==> src/rtl/phase_shift_bank_if.sv <==
// rtl/phase_shift_bank_if.sv - configuration write bus for phase_shift_bank (cfg_inv present with PHASE_SHIFT_INV_EN)
interface phase_shift_bank_if #(
    parameter int NUM_CH = 4,
    parameter int CNT_W  = 8
);
    localparam int CH_W = (NUM_CH > 1) ? $clog2(NUM_CH) : 1;

    logic             cfg_valid;
    logic             cfg_ready;
    logic [CH_W-1:0]  cfg_ch;
    logic [CNT_W-1:0] cfg_div;
    logic [CNT_W-1:0] cfg_high;
    logic [CNT_W-1:0] cfg_phase;
`ifdef PHASE_SHIFT_INV_EN
    logic             cfg_inv;
`endif

    modport master (
        output cfg_valid, cfg_ch, cfg_div, cfg_high, cfg_phase,
`ifdef PHASE_SHIFT_INV_EN
        output cfg_inv,
`endif
        input  cfg_ready
    );

    modport slave (
        input  cfg_valid, cfg_ch, cfg_div, cfg_high, cfg_phase,
`ifdef PHASE_SHIFT_INV_EN
        input  cfg_inv,
`endif
        output cfg_ready
    );
endinterface

==> src/rtl/phase_shift_bank.sv <==
// rtl/phase_shift_bank.sv - sync-aligned counter-based clock divide/duty/phase bank (optional PHASE_SHIFT_INV_EN)
module phase_shift_bank #(
    parameter int NUM_CH = 4,
    parameter int CNT_W  = 8
) (
    input  logic                 clk,
    input  logic                 RST_N,
    input  logic                 PWRDWN,
    input  logic                 sync,
    phase_shift_bank_if.slave    cfg,
    output logic [NUM_CH-1:0]    clk_out,
    output logic [NUM_CH-1:0]    lock
);
    localparam int CH_W = (NUM_CH > 1) ? $clog2(NUM_CH) : 1;

    typedef enum logic [1:0] {ST_OFF, ST_WAIT, ST_RUN} ch_state_t;

    logic r_ready;
    logic w_wr_en;

    always_ff @(posedge clk or negedge RST_N) begin
        if (!RST_N) r_ready <= 1'b0;
        else        r_ready <= !PWRDWN;
    end

    assign cfg.cfg_ready = r_ready;
    assign w_wr_en       = cfg.cfg_valid && r_ready;

    for (genvar i = 0; i < NUM_CH; i++) begin : g_ch
        logic [CNT_W-1:0] r_sh_div, r_sh_high, r_sh_phase;
        logic [CNT_W-1:0] r_div, r_high, r_cnt;
        logic [CNT_W-1:0] w_sh_div_nx, w_sh_high_nx, w_sh_phase_nx;
        logic [CNT_W-1:0] w_div_nx, w_high_nx, w_cnt_nx, w_run_nx;
        ch_state_t        r_state, w_state_nx;
        logic             r_out, r_lock, w_out_nx, w_lock_nx;
        logic             w_sel, w_sh_ok, w_pol;

        // Out-of-range channel indices simply never match any channel.
        assign w_sel = w_wr_en && (cfg.cfg_ch == CH_W'(i));

        // Write-through: a write in the sync cycle is what sync loads.
        assign w_sh_div_nx   = w_sel ? cfg.cfg_div   : r_sh_div;
        assign w_sh_high_nx  = w_sel ? cfg.cfg_high  : r_sh_high;
        assign w_sh_phase_nx = w_sel ? cfg.cfg_phase : r_sh_phase;
        assign w_sh_ok       = (w_sh_div_nx != '0) && (w_sh_high_nx != '0)
                               && (w_sh_high_nx < w_sh_div_nx);
        assign w_run_nx      = (r_cnt == r_div - CNT_W'(1)) ? '0 : r_cnt + CNT_W'(1);

`ifdef PHASE_SHIFT_INV_EN
        logic r_sh_inv, r_inv, w_sh_inv_nx;
        assign w_sh_inv_nx = w_sel ? cfg.cfg_inv : r_sh_inv;
        assign w_pol       = sync ? w_sh_inv_nx : r_inv;

        always_ff @(posedge clk or negedge RST_N) begin
            if (!RST_N) begin
                r_sh_inv <= 1'b0;
                r_inv    <= 1'b0;
            end else begin
                r_sh_inv <= w_sh_inv_nx;
                if (sync && !PWRDWN) r_inv <= w_sh_inv_nx;
            end
        end
`else
        assign w_pol = 1'b0;
`endif

        always_ff @(posedge clk or negedge RST_N) begin
            if (!RST_N) begin
                r_sh_div   <= CNT_W'(2);
                r_sh_high  <= CNT_W'(1);
                r_sh_phase <= '0;
            end else begin
                r_sh_div   <= w_sh_div_nx;
                r_sh_high  <= w_sh_high_nx;
                r_sh_phase <= w_sh_phase_nx;
            end
        end

        always_ff @(posedge clk or negedge RST_N) begin
            if (!RST_N) begin
                r_state <= ST_OFF;
                r_div   <= CNT_W'(2);
                r_high  <= CNT_W'(1);
                r_cnt   <= '0;
                r_out   <= 1'b0;
                r_lock  <= 1'b0;
            end else begin
                r_state <= w_state_nx;
                r_div   <= w_div_nx;
                r_high  <= w_high_nx;
                r_cnt   <= w_cnt_nx;
                r_out   <= w_out_nx;
                r_lock  <= w_lock_nx;
            end
        end

        always_comb begin
            w_state_nx = r_state;
            w_div_nx   = r_div;
            w_high_nx  = r_high;
            w_cnt_nx   = r_cnt;
            w_out_nx   = 1'b0;
            w_lock_nx  = r_lock;
            if (PWRDWN) begin
                w_state_nx = ST_OFF;
                w_lock_nx  = 1'b0;
            end else if (sync) begin
                w_div_nx  = w_sh_div_nx;
                w_high_nx = w_sh_high_nx;
                w_lock_nx = 1'b0;
                if (!w_sh_ok) begin
                    w_state_nx = ST_OFF;
                end else if (w_sh_phase_nx == '0) begin
                    w_state_nx = ST_RUN;
                    w_cnt_nx   = '0;
                    w_out_nx   = !w_pol;
                end else begin
                    w_state_nx = ST_WAIT;
                    w_cnt_nx   = w_sh_phase_nx;
                end
            end else begin
                case (r_state)
                    ST_WAIT: begin
                        if (r_cnt == CNT_W'(1)) begin
                            w_state_nx = ST_RUN;
                            w_cnt_nx   = '0;
                            w_out_nx   = !w_pol;
                        end else begin
                            w_cnt_nx = r_cnt - CNT_W'(1);
                        end
                    end
                    ST_RUN: begin
                        w_cnt_nx = w_run_nx;
                        w_out_nx = (w_run_nx < r_high) ^ w_pol;
                        if (w_run_nx == '0) w_lock_nx = 1'b1;
                    end
                    default: begin
                        w_state_nx = ST_OFF;
                        w_lock_nx  = 1'b0;
                    end
                endcase
            end
        end

        assign clk_out[i] = r_out;
        assign lock[i]    = r_lock;
    end
endmodule

==> src/flat_wrapper.sv <==
// flat-port wrapper written by rule: the top's interface ports become plain ports
module phase_shift_bank_flat 
#(
    parameter int NUM_CH = 4,
    parameter int CNT_W  = 8
)
  (clk, RST_N, PWRDWN, sync, clk_out, lock, cfg_cfg_valid, cfg_cfg_ch, cfg_cfg_div, cfg_cfg_high, cfg_cfg_phase, cfg_cfg_ready);
  phase_shift_bank_if #(.NUM_CH(NUM_CH), .CNT_W(CNT_W)) cfg_i ();
  input  logic clk;
  input  logic RST_N;
  input  logic PWRDWN;
  input  logic sync;
  output logic [NUM_CH-1:0] clk_out;
  output logic [NUM_CH-1:0] lock;
  input wire logic [$bits(cfg_i.cfg_valid)-1:0] cfg_cfg_valid;
  input wire logic [$bits(cfg_i.cfg_ch)-1:0] cfg_cfg_ch;
  input wire logic [$bits(cfg_i.cfg_div)-1:0] cfg_cfg_div;
  input wire logic [$bits(cfg_i.cfg_high)-1:0] cfg_cfg_high;
  input wire logic [$bits(cfg_i.cfg_phase)-1:0] cfg_cfg_phase;
  output wire logic [$bits(cfg_i.cfg_ready)-1:0] cfg_cfg_ready;
  assign cfg_i.cfg_valid = cfg_cfg_valid;
  assign cfg_i.cfg_ch = cfg_cfg_ch;
  assign cfg_i.cfg_div = cfg_cfg_div;
  assign cfg_i.cfg_high = cfg_cfg_high;
  assign cfg_i.cfg_phase = cfg_cfg_phase;
  assign cfg_cfg_ready = cfg_i.cfg_ready;
  phase_shift_bank #(.NUM_CH(NUM_CH), .CNT_W(CNT_W)) u_core (.clk(clk), .RST_N(RST_N), .PWRDWN(PWRDWN), .sync(sync), .cfg(cfg_i), .clk_out(clk_out), .lock(lock));
endmodule
==> config.mk <==
export PLATFORM = asap7
export DESIGN_NAME = phase_shift_bank_flat
export DESIGN_NICKNAME = d
export VERILOG_FILES = /design/src/rtl/phase_shift_bank_if.sv /design/src/rtl/phase_shift_bank.sv /design/src/flat_wrapper.sv
export SDC_FILE = /design/constraint.sdc
export NUM_CORES = 1
export LEC_CHECK = 0
export BUFFER_PORTS_ARGS = -buffer_cell BUFx2_ASAP7_75t_R
export CORE_MARGIN = 1
export CORE_UTILIZATION = 45
export CORNER = BC
export CTS_CLUSTER_SIZE = 20
export DETAILED_ROUTE_END_ITERATION = 10
export PLACE_DENSITY_LB_ADDON = 0.2
export SLEW_MARGIN = 20
export SYNTH_ARGS = -nofsm -noshare
export SYNTH_HDL_FRONTEND = slang
export SYNTH_SLANG_ARGS = --single-unit
export TNS_END_PERCENT = 5
==> constraint.sdc <==
# times in ps, capacitances in fF
create_clock -name clk -period 870 [get_ports clk]
set_clock_uncertainty 20 [all_clocks]
set_input_delay 130.5 -clock clk [delete_from_list [all_inputs] [get_ports clk]]
set_output_delay 130.5 -clock clk [all_outputs]
set_load 10 [all_outputs]
# Word level (Yosys, flattened, before mapping)
# Index checks and enable logic that the tools add are counted.
[totals] inputBits=31 out_inout_bits=9 regBits=209 elab_cells=245
[classes] add_sub_neg=12 muxes=100 magnitude_cmp=8 bitwise=1 reduce_logical=48 eq_ne=39
[op_table] operator="2-to-1 mux 8 bit" count=32
[op_table] operator="zero test 8 bit" count=8
[op_table] operator="< comparator 8 bit" count=8
[op_table] operator="one-hot mux 8 bit (2 select lines)" count=4
[op_table] operator="nonzero test 8 bit" count=8
[op_table] operator="subtractor 8 x 1 -> 8 bit, second input constant" count=8
[op_table] operator="2-to-1 mux 2 bit" count=20
[op_table] operator="adder 8 x 1 -> 8 bit, second input constant" count=4
[op_table] operator="== test 8 x 1 -> 1 bit, second input constant" count=4
[op_table] operator="== test 8 bit" count=4
[op_table] operator="2-to-1 mux 1 bit" count=32
[op_table] operator="!= test 4 x 3 -> 1 bit, second input constant" count=8
[op_table] operator="!= test 3 bit, second input constant" count=8
[op_table] operator="AND reduction 2 bit" count=9
[op_table] operator="one-hot mux 1 bit (2 select lines)" count=8
[op_table] operator="one-hot mux 2 bit (2 select lines)" count=4
[op_table] operator="logical AND 1 bit" count=13
[op_table] operator="== test 2 bit, second input constant" count=6
[op_table] operator="AND reduction 3 bit" count=4
[op_table] operator="nonzero test 3 bit" count=4
[op_table] operator="== test 2 x 1 -> 1 bit, second input constant" count=5
[op_table] operator="!= test 2 x 1 -> 1 bit, second input constant" count=4
[op_table] operator="zero test 2 bit" count=1
[op_table] operator="zero test 1 bit" count=1
[op_table] operator="NOT 1 bit" count=1

# Logic depth before layout (Yosys ltp)
# Gate-level depths: netlist (run 1).
[logic_depth] word_depth=9 mapped_depth=13 ltp_nobuf=10

# Worst setup path before layout (run 1)
# OpenSTA, ideal clock, no wires.
[synth_timing] path_type="input to register" startpoint="in cfg_cfg_ch[1]" endpoint="reg u_core.g_ch[0].r_cnt[0]" setup_time_ps=14.7 arrival_time_ps=406.1 path_stages=11 path_slack_ps=429.3 n_path_buf=3 t_required_ps=835.3 path_cell_list="BUFx6f -> OR2x6 -> BUFx12f -> OR4x1 -> AO222x2 -> OR5x1 -> OA211x2 -> OA211x2 -> AOI211x1 -> BUFx6f -> OA21x2"
[synth_via] elab_chain_len=8 elab_cells_between_ends=16 classes_between="1 x order compare; 1 x eq/ne; 6 x mux; 8 x reduce/logical"
[synth_rtl] item="from (decl)" line="flat_wrapper.sv:16" rtl="input wire logic [$bits(cfg_i.cfg_ch)-1:0] cfg_cfg_ch;"
[synth_rtl] item="zero test 2 bit (*)" line="phase_shift_bank.sv:39" rtl="assign w_sel = w_wr_en && (cfg.cfg_ch == CH_W'(i));"
[synth_rtl] item="logical AND 1 bit (*)" line="phase_shift_bank.sv:39"
[synth_rtl] item="branches (longest 6 deep; another with < comparator 8 bit)"
[synth_rtl] item="to (signal assigned)" line="phase_shift_bank.sv:91" rtl="r_cnt <= w_cnt_nx;"
[synth_rtl] item="to (decl)" line="phase_shift_bank.sv:31" rtl="logic [CNT_W-1:0] r_div, r_high, r_cnt;"
# Mark *: on every way between the ends. The select of a mux whose other input is x is not followed.
# A chain may end at the register's enable or synchronous reset.

# Worst setup path in the final report (run 1)
[layout_timing] startpoint="in cfg_cfg_valid" endpoint="reg u_core.g_ch[3].r_cnt[5]"
[layout_via] elab_chain_len=8 elab_cells_between_ends=16 classes_between="1 x order compare; 1 x eq/ne; 6 x mux; 8 x reduce/logical"
[layout_rtl] item="from (decl)" line="flat_wrapper.sv:15" rtl="input wire logic [$bits(cfg_i.cfg_valid)-1:0] cfg_cfg_valid;"
[layout_rtl] item="logical AND 1 bit (*)" line="phase_shift_bank.sv:27" rtl="assign w_wr_en = cfg.cfg_valid && r_ready;"
[layout_rtl] item="logical AND 1 bit (*)" line="phase_shift_bank.sv:39"
[layout_rtl] item="2-to-1 mux 8 bit (*)" line="phase_shift_bank.sv:43" rtl="assign w_sh_high_nx = w_sel ? cfg.cfg_high : r_sh_high;"
[layout_rtl] item="named net u_core.g_ch[3].w_sh_high_nx[6]" line="phase_shift_bank.sv:32" rtl="logic [CNT_W-1:0] w_sh_div_nx, w_sh_high_nx, w_sh_phase_nx;"
[layout_rtl] item="branches (longest 2 deep; another with < comparator 8 bit)"
[layout_rtl] item="logical AND 1 bit (*)" line="phase_shift_bank.sv:46" rtl="&& (w_sh_high_nx < w_sh_div_nx);"
[layout_rtl] item="!= test 2 x 1 -> 1 bit (no line) (*)"
[layout_rtl] item="AND reduction 3 bit (no line) (*)"
[layout_rtl] item="to (signal assigned)" line="phase_shift_bank.sv:91"
[layout_rtl] item="to (decl)" line="phase_shift_bank.sv:31"
# Mark *: on every way through the listed nets, which the timed path passes. The select of a mux whose other input is x is not followed.

==> results of run 1 <==
[kinds of logic (layout without fill, tap and decap cells)]
kind of cell / after synthesis / count (layout)
buffers and inverters: 295 / 240
DFF: 209 / 209
and+or+nand+nor: 512 / 512
other: 1 / 209
xor gates and xnor gates: 79 / 79
adders and majority gates: 8 / 8
AOI/OAI and AO/OA: 439 / 439
[worst max-delay path: stages]
cell	delay [ps]
BUFx2	60
INVx1	84
OR4x1	112
AO21x1	38
INVx1	17
XNOR2x2	27
AO221x1	22
OR3x1	22
AO21x1	34
OA211x2	40
AOI21x1	10
[synth_stat cells (2+ instances only)]
| cell type | count | area (µm²) |
|---|---|---|
| OR4x1 | 36 | 3.67 |
| AO222x2 | 2 | 0.350 |
| OA211x2 | 45 | 5.25 |
| NAND2x1 | 108 | 9.45 |
| BUFx2 | 113 | 8.24 |
| NOR3x1 | 5 | 0.802 |
| OA21x2 | 97 | 9.90 |
| OAI22x1 | 4 | 0.583 |
| DFFASRHQNx1 | 209 | 79.2 |
| OA31x2 | 4 | 0.875 |
| XNOR2x2 | 57 | 9.14 |
| AND3x1 | 55 | 4.81 |
| AOI21x1 | 29 | 3.38 |
| OAI21x1 | 20 | 2.33 |
| AOI22x1 | 8 | 1.17 |
| AO22x1 | 8 | 1.05 |
| OR5x1 | 10 | 1.17 |
| XOR2x2 | 22 | 3.53 |
| AO211x2 | 2 | 0.467 |
| BUFx3 | 4 | 0.350 |
| AOI211x1 | 6 | 1.05 |
| AO221x1 | 21 | 3.06 |
| NOR2x1 | 80 | 7.00 |
| AO21x1 | 159 | 13.9 |
| BUFx6f | 3 | 0.437 |
| MAJx2 | 8 | 1.05 |
| AO21x2 | 3 | 0.306 |
| AND2x2 | 55 | 4.81 |
| AOI221x1 | 3 | 0.612 |
| AO31x2 | 10 | 2.33 |
| INVx1 | 173 | 7.57 |
| OA22x2 | 4 | 0.583 |
| AND4x1 | 38 | 3.88 |
| AND5x1 | 56 | 6.53 |
| OR2x2 | 19 | 1.66 |
| AO32x1 | 14 | 1.63 |
| NAND3x1 | 9 | 1.44 |
| OR3x1 | 40 | 3.50 |
[layout make-up]
class | count | share of cell area, %
multi-input combinational | 1038 | 50.6
sequential | 209 | 36.0
tie | 209 | 4.15
inverter | 174 | 3.46
clock buffer | 22 | 2.22
tap | 158 | 2.09
timing repair buffer | 43 | 1.52
clock inverter | 1 | 0.0331
[power by group through the flow]
stage          clock network (mW)  registers [mW]  logic, mW
2_1_floorplan                   0           0.499      0.820
3_3_place_gp                    0           0.579      0.795
3_5_place_dp                    0           0.580      0.802
4_1_cts                     0.284           0.574      0.804
5_1_grt                     0.294           0.583      0.840
6_report                    0.282           0.575      0.807
[state kept, by name, indices dropped and copies added, names as in the netlist]
name / cells
u_core.g_ch.r_out: 4
u_core.g_ch.r_lock: 4
u_core.g_ch.r_state: 8
u_core.g_ch.r_high: 32
u_core.g_ch.r_cnt: 32
u_core.cfg.cfg_ready: 1
u_core.g_ch.r_div: 32
u_core.g_ch.r_sh_phase: 32
u_core.g_ch.r_sh_high: 32
u_core.g_ch.r_sh_div: 32
[metal layers]
metal | up-vias | part of all wire [%] | routed length (µm) | track usage (%)
M7 | - | 0 | 0 | 0
M6 | 0 | 0 | 0 | 0
M5 | 0 | 2.0 | 92 | 1.40
M4 | 54 | 8.3 | 384 | 1.46
M3 | 806 | 50 | 2320 | 20.2
M2 | 8611 | 40 | 1840 | 25.1
M1 | 5496 | - | - | -
[how the worst max path moves through the flow]
stage	start	end	slack, ps	cells past startpoint
5_1_grt	cfg_cfg_valid	u_core.g_ch[3].r_cnt[5]$_DFFE_PN0P_	267	11
4_1_cts	cfg_cfg_valid	u_core.g_ch[3].r_cnt[5]$_DFFE_PN0P_	290	11
3_5_place_dp	cfg_cfg_valid	u_core.g_ch[3].r_cnt[5]$_DFFE_PN0P_	227	11
6_report	cfg_cfg_valid	u_core.g_ch[3].r_cnt[5]$_DFFE_PN0P_	270	11
2_1_floorplan	cfg_cfg_ch[1]	u_core.g_ch[0].r_cnt[0]$_DFFE_PN0P_	429	11
3_3_place_gp	cfg_cfg_valid	u_core.g_ch[3].r_cnt[5]$_DFFE_PN0P_	236	11
==> out/metrics.cfg, run 1 <==
[hold_path]
worst_hold_path_stage_count = 1
timing.hold.worst_endpoint = u_core.g_ch[2].r_sh_div[0]$_DFF_PN0_
worstHoldPathType = reg2reg
timing.hold.worst.start = u_core.g_ch[2].r_sh_div[0]$_DFF_PN0_

[placed_design]
placement.io_buffers = 39
dpl_worst_slack_ps = 227
detailed_place_hpwl_mm = 3.31
placed_area_um2 = 215
finalWeightedCongestion = 0.579
placedCellCount = 1831

[global_routing]
pin_count_of_the_biggest_net_entering_global_routing = 97
number_of_global_route_vias_before_repair = 13000
wire_length_of_the_first_global_routing_pass_mm = 7.12
gr-usage-all-layers_pct = 9.86
gr-total-overflow = 0

[logic_synthesis]
post_synth_num_cell_types = 42
postSynth.asyncResetShare_pct = 100
synth_flop_cell = DFFASRHQNx1
synth_compound_area_share_pct = 23.5
post_synthesis_cell_count = 1543
synth_area_um2 = 208
synthesis.area_per_instance_um2 = 0.135
synth_comb_area_leader = simple AND/OR/NAND/NOR gates
post_synth_fa_ha_maj_area_fraction_pct = 0.506
yosys_register_bits = 209
ys_warn_count = 1
synth-seq-area-share_pct = 38.2
synth_simple_gate_area_share_pct = 23.6
synthXorXnorAreaFrac_pct = 6.10

[sta]
timing.final.hold_violations = 0
final_critical_path_setup_slack_ps = 270
fmax_mhz = 1670
final-setup-viol-count = 0
rsz0062_at_grt = no
layout_worst_path_cycle_share_pct = 68.9
slew_viol_final = 0
min_period_ps = 600
fin_worst_hold_slack_ps = 21.6
worst-slew-pin-transition_ps = 218
fin_tns_setup_ps = 0
max_slew_margin_pct = 31.8

[run_status]
status = finished, final reports clean

[floorplanning]
die_area_um2 = 551
core_area_um2 = 457
std_cell_rows = 79
io_pins = 40
floorplan.initialDensity_pct = 45.4
die_width_um = 23.5
fp.dieH_um = 23.5

[clock_tree]
cts.repair_timing.setup_buffer_count = 0
cts.path.max_buffers = 3
holdBufCountCts = 0
cts_made_buffers = 14
cts_root_buffer = BUFx8
h-tree-depth = 1
clkLatencyLatePin_ps = 64
clkSlewWorstSetupHoldPaths_ps = 12
sinks_on_clock_net = 209
post_cts.resized_instances = 0
cts_tree = built

[final_layout]
final-instance-count-excl-fill = 1854
num_antenna_cells = 0
n_fill_cell = 2403
area_overhead_of_the_layout_relative_to_synthesis_pct = 6.12
num-nets-final = 1720
drive_above_1_share_pct = 23.3
final_area_um2 = 220
area.sequential_um2 = 79.2
area_of_combinational_cells_with_multiple_inputs_um2 = 111
layout_common_cells = DFFASRHQNx1 (209), TIEHIx1 (209), INVx1 (173), AO21x1 (159), NAND2x1 (108)
fin_util_pct = 48.2

[critical_path]
critPathMaxFanout = 58
cp_data_arrival_time_ps = 626
startpoint_type = input port
timing.critical_path.required_ps = 896
worst_r2r_startpoint = u_core.cfg.cfg_ready$_DFF_PN0_
worstSetupPathType = in2reg
rr_endpoint = u_core.g_ch[0].r_cnt[1]$_DFFE_PN0P_
critPathCaptureType = flip-flop
reg2reg_setup_slack_ps = 360
rr_worst_depth = 11

[drt]
wl_mm = 4.64
route.detailed.vias_per_inst = 8.07
drt_iter0_drc = 487
detail-route-antenna-nets = 0
route.detailed.drc = 0
drt-pass1-iter-count = 4
wl_per_cell_um = 2.50
vias = 15000

[power]
pwr_density_cell_nw_per_um2 = 7550
vdd.ir_drop.worst_mv = 4.58
switching_power_of_the_nets_mw = 0.632
clock_power_share_pct = 17.0
share_comb_of_total_power_pct = 48.5
flop_pwr_share_pct = 34.6
power.static_leakage_nw = 113
final_total_power_mw = 1.66
p_int_mw = 1.03
power.switching_fraction_pct = 38.0

[flow_run]
drv_cap = 0

Note: power is estimated with default switching activity, not from simulation.
==> run 2, diff against run 1 <==
- clock period: 870 -> 500 ps (I/O delays scaled with it)
==> run 2 against run 1 <==
Against the previous run: hold slack worse by 7.1 ps; clock power increased by 83%; combinational power up 75%; critical endpoint unchanged; sequential share of layout area down 0.33 points; highest routed layer unchanged.
==> out/metrics.cfg, run 2 (synthesized netlist as in run 1, its figures left out) <==
[run_status]
status = finished, final reports clean

[critical_path]
worstSetupPathType = reg2reg
critical_path.cell_chain = BUFx3, OR4x1, AO21x1, INVx1, XNOR2x2, AO221x1, OR3x1, AO21x1, OA211x2, AOI21x1
startpoint_type = flip-flop
cp_slowest_stage_delay_ps = 64
rr_worst_depth = 10
timing.critical_path.max_delay_family = compound AO/OA/AOI/OAI gates
cp_num_buf_inv = 2
timing.critical_path.required_ps = 528
cell_type_of_the_slowest_stage_on_the_worst_timing_path = OR4x1
cp_data_arrival_time_ps = 402
path_common_cell = AO21x1
critPathCaptureType = flip-flop
critPathMaxFanout = 21
total_stage_count_of_the_critical_path = 10

[final_layout]
final_area_um2 = 222
drive_above_1_share_pct = 24.1
layout_common_cells = DFFASRHQNx1 (209), TIEHIx1 (209), INVx1 (173), AO21x1 (159), NAND2x1 (108)
num_antenna_cells = 0
num-nets-final = 1738
final-instance-count-excl-fill = 1870
area_overhead_of_the_layout_relative_to_synthesis_pct = 7.11

[placed_design]
finalWeightedCongestion = 0.570
placement.io_buffers = 39
placed_area_um2 = 217
detailed_place_hpwl_mm = 3.41
placedCellCount = 1847

[sta]
slew_viol_final = 0
layout_worst_path_cycle_share_pct = 74.8
final-setup-viol-count = 0
worst-slew-pin-transition_ps = 218
fin_tns_setup_ps = 0
fmax_mhz = 2670
timing.final.hold_violations = 0
max_slew_margin_pct = 32.0
rsz0062_at_grt = no
min_period_ps = 374

[power]
switching_power_of_the_nets_mw = 1.10
vdd.ir_drop.worst_mv = 5.68
clock_power_share_pct = 17.7
p_int_mw = 1.82
share_comb_of_total_power_pct = 48.2
power.static_leakage_nw = 115
pwr_density_cell_nw_per_um2 = 13100
flop_pwr_share_pct = 34.2
power.switching_fraction_pct = 37.7

[drt]
drt_iter0_drc = 437
route.m4.wl_um = 422
wl_per_cell_um = 2.52
wl_mm = 4.70
route.detailed.drc = 0
dr_wl_m3_mm = 2.33
route.detailed.vias_per_inst = 8.05
drt-pass1-iter-count = 4
vias = 15100
detail-route-antenna-nets = 0
route.layer.m2.wl_mm = 1.89

[floorplanning]
io_pins = 40
std_cell_rows = 79
core_area_um2 = 457
fp.dieH_um = 23.5
die_width_um = 23.5
floorplan.initialDensity_pct = 45.4
die_area_um2 = 551

[clock_tree]
post_cts.resized_instances = 0
clkSlewWorstSetupHoldPaths_ps = 18
clkLatencyLatePin_ps = 64
cts_made_buffers = 14
sinks_on_clock_net = 209
cts_tree = built
h-tree-depth = 1
cts_root_buffer = BUFx8
cts.path.max_buffers = 3
cts.repair_timing.setup_buffer_count = 0
holdBufCountCts = 2

[global_routing]
pin_count_of_the_biggest_net_entering_global_routing = 88
wire_length_of_the_first_global_routing_pass_mm = 7.15
gr-total-overflow = 0
gr-usage-all-layers_pct = 9.93
number_of_global_route_vias_before_repair = 12900

[flow_run]
drv_cap = 0

[hold_path]
worstHoldPathType = in2async

[run 2: layout make-up]
class | instances | area (µm²)
Tap cell | 158 | 4.61
Timing Repair Buffer | 61 | 5.06
Fill cell | 2326 | 235
Tie cell | 209 | 9.14
Multi-Input combinational cell | 1038 | 111
Sequential cell | 209 | 79.2
Inverter | 174 | 7.63
Clock buffer | 21 | 5.28
[run 2: through the flow]
| step | setup slack, ps | utilization (%) | power [mW] | hold WS, ps |
|---|---|---|---|---|
| detailed placement | 77.4 | 47.5 | 2.41 | 22.1 |
| global placement | 81.9 | 47.5 | 2.40 | 21.3 |
| global route | 115 | 48.6 | 3.02 | 14.7 |
| floorplan | 115 | - | 2.30 | 18.6 |
| CTS | 129 | 48.6 | 2.92 | 13.9 |
| finish | 126 | 48.6 | 2.92 | 14.6 |
[run 2: worst paths after layout]
check                                                      from                                   end  slack [ps]
max                              u_core.cfg.cfg_ready$_DFF_PN0_   u_core.g_ch[3].r_cnt[5]$_DFFE_PN0P_         126
min                                                       RST_N  u_core.g_ch[2].r_high[4]$_DFFE_PN0P_          15
max reg2reg                      u_core.cfg.cfg_ready$_DFF_PN0_   u_core.g_ch[3].r_cnt[5]$_DFFE_PN0P_         126
min reg2reg                u_core.g_ch[2].r_sh_div[0]$_DFF_PN0_  u_core.g_ch[2].r_sh_div[0]$_DFF_PN0_          22
max in group asynchronous                                 RST_N  u_core.g_ch[1].r_high[0]$_DFFE_PN1P_         326
min in group clk                                 cfg_cfg_div[7]  u_core.g_ch[1].r_sh_div[7]$_DFF_PN0_          17
[run 2: power by group through the flow]
stage,Combinational [mW],Sequential [mW],Clock [mW]
after floorplan,1.43,0.869,0
after global placement,1.39,1.01,0
after detailed placement,1.40,1.01,0
after CTS,1.40,0.997,0.523
after global routing,1.46,1.01,0.541
final,1.41,0.999,0.516
[run 2: worst reg2reg max path: stages, from the launching register on]
cell and delay, ps:
DFFASRHQNx1 42, BUFx3 28, OR4x1 65, AO21x1 32
INVx1 17, XNOR2x2 28, AO221x1 21, OR3x1 21
AO21x1 34, OA211x2 43, AOI21x1 10
[run 2: per-layer routing]
metal | vias up | track usage, % | part of all wire (%)
M1 | 5530 | - | -
M2 | 8611 | 25.9 | 40
M4 | 47 | 1.46 | 9.0
M6 | 0 | 0 | 0
M5 | 0 | 1.11 | 1.3
M7 | - | 0 | 0
M3 | 863 | 20.1 | 49
==> run 3, diff against run 2 <==
- clock period: 500 -> 360 ps (I/O delays scaled with it)
==> run 3 against run 2 <==
Against the previous run: via count up 2.9%; critical path depth up 2; die area unchanged; design area up 4.0%; non-clock buffer count up 97; routed wire length up 2.9%; largest power group unchanged.
==> out/metrics.cfg, run 3 (synthesized netlist as in run 1, its figures left out) <==
[floorplanning]
std_cell_rows = 79
die_area_um2 = 551
io_pins = 40
floorplan.initialDensity_pct = 45.4
die_width_um = 23.5
core_area_um2 = 457
fp.dieH_um = 23.5

[global_routing]
gr-total-overflow = 0
pin_count_of_the_biggest_net_entering_global_routing = 40
gr-usage-all-layers_pct = 10.3
number_of_global_route_vias_before_repair = 13400
wire_length_of_the_first_global_routing_pass_mm = 7.38

[flow_run]
drv_cap = 0

[final_layout]
num-nets-final = 1835
num_antenna_cells = 0
layout_common_cells = DFFASRHQNx1 (209), TIEHIx1 (209), INVx1 (173), AO21x1 (159), NAND2x1 (108)
final-instance-count-excl-fill = 1967
area_overhead_of_the_layout_relative_to_synthesis_pct = 11.3
final_area_um2 = 231
fin_util_pct = 50.6
drive_above_1_share_pct = 28.1

[clock_tree]
cts_tree = built
holdBufCountCts = 14
cts_made_buffers = 14
clkLatencyLatePin_ps = 64
sinks_on_clock_net = 209
cts.repair_timing.setup_buffer_count = 0
post_cts.resized_instances = 0
clkSlewWorstSetupHoldPaths_ps = 13
h-tree-depth = 1
cts_root_buffer = BUFx8
cts.path.max_buffers = 3

[critical_path]
critPathCaptureType = flip-flop
timing.critical_path.required_ps = 387
critPathMaxFanout = 32
cell_type_of_the_slowest_stage_on_the_worst_timing_path = DFFASRHQNx1
worstSetupPathType = reg2reg
startpoint_type = flip-flop
cp_slowest_stage_delay_ps = 51
cp_data_arrival_time_ps = 368
critical_path.cell_chain = INVx1, BUFx3, AND3x1, OAI21x1, INVx1, AO222x2, OA211x2, OA211x2, AOI211x1, BUFx6f, NAND2x1, OA21x2
reg2reg_setup_slack_ps = 19

[run_status]
status = finished, final reports clean

[sta]
rsz0062_at_grt = no
slew_viol_final = 0
final-setup-viol-count = 0
layout_worst_path_cycle_share_pct = 94.8
fin_worst_hold_slack_ps = 5.92
min_period_ps = 341
timing.final.hold_violations = 0
fmax_mhz = 2930
max_slew_margin_pct = 62.8
fin_tns_setup_ps = 0
final_critical_path_setup_slack_ps = 18.6
worst-slew-pin-transition_ps = 119

[placed_design]
dpl_worst_slack_ps = 3.45
placed_area_um2 = 225
finalWeightedCongestion = 0.585
placedCellCount = 1932
detailed_place_hpwl_mm = 3.62
placement.io_buffers = 39

[drt]
route.detailed.drc = 0
vias = 15500
drt-pass1-iter-count = 4
wl_per_cell_um = 2.46
drt_iter0_drc = 570
route.detailed.vias_per_inst = 7.87
wl_mm = 4.84
detail-route-antenna-nets = 0

[power]
final_total_power_mw = 4.17
vdd.ir_drop.worst_mv = 8.18
pwr_density_cell_nw_per_um2 = 18000
power.static_leakage_nw = 123

[hold_path]
worstHoldPathType = in2reg

## run 3: changes by cell type in the layout (fill, tap and decap cells not counted)
cell,change
BUFx12,+1
BUFx2,+13
BUFx3,+76
BUFx6f,+9
BUFx8,-2
## run 3: final timing paths
check	endpoint	start	depth (start not counted)
max	u_core.g_ch[0].r_cnt[7]$_DFFE_PN0P_	u_core.cfg.cfg_ready$_DFF_PN0_	12
min	u_core.g_ch[1].r_sh_div[7]$_DFF_PN0_	cfg_cfg_div[7]	3
max reg2reg	u_core.g_ch[0].r_cnt[7]$_DFFE_PN0P_	u_core.cfg.cfg_ready$_DFF_PN0_	12
min reg2reg	u_core.g_ch[1].r_sh_div[0]$_DFF_PN0_	u_core.g_ch[1].r_sh_div[0]$_DFF_PN0_	1
max in group asynchronous	u_core.g_ch[1].r_high[0]$_DFFE_PN1P_	RST_N	4
min in group asynchronous	u_core.g_ch[2].r_sh_phase[7]$_DFF_PN0_	RST_N	3
## run 3: worst max-delay path: cells and delay by family, from the launching register on
family / cells / cell delay [ps]
buffers and inverters: 4 / 88
DFF: 1 / 51
and+or+nand+nor: 2 / 51
AOI/OAI and AO/OA: 6 / 105
## run 3: per-layer routing
metal | track usage (%) | vias up | routed length [µm]
M1 | - | 5724 | -
M2 | 26.1 | 8836 | 1930
M3 | 21.0 | 869 | 2410
M4 | 1.60 | 57 | 417
M5 | 1.39 | 0 | 79
M6 | 0 | 0 | 0
M7 | 0 | - | 0
## run 3: layout make-up
type,count,area [µm²]
Inverter,174,7.63
Tap cell,158,4.61
Multi-Input combinational cell,1038,111
Timing Repair Buffer,158,13.9
Tie cell,209,9.14
Clock buffer,21,5.23
Fill cell,2375,226
Sequential cell,209,79.2
## run 3: report_power, final
group / leakage, nW / switching [mW] / internal, mW
Sequential: 25.1 / 0.260 / 1.06
Combinational: 93.2 / 0.983 / 1.16
Clock: 5.11 / 0.312 / 0.400
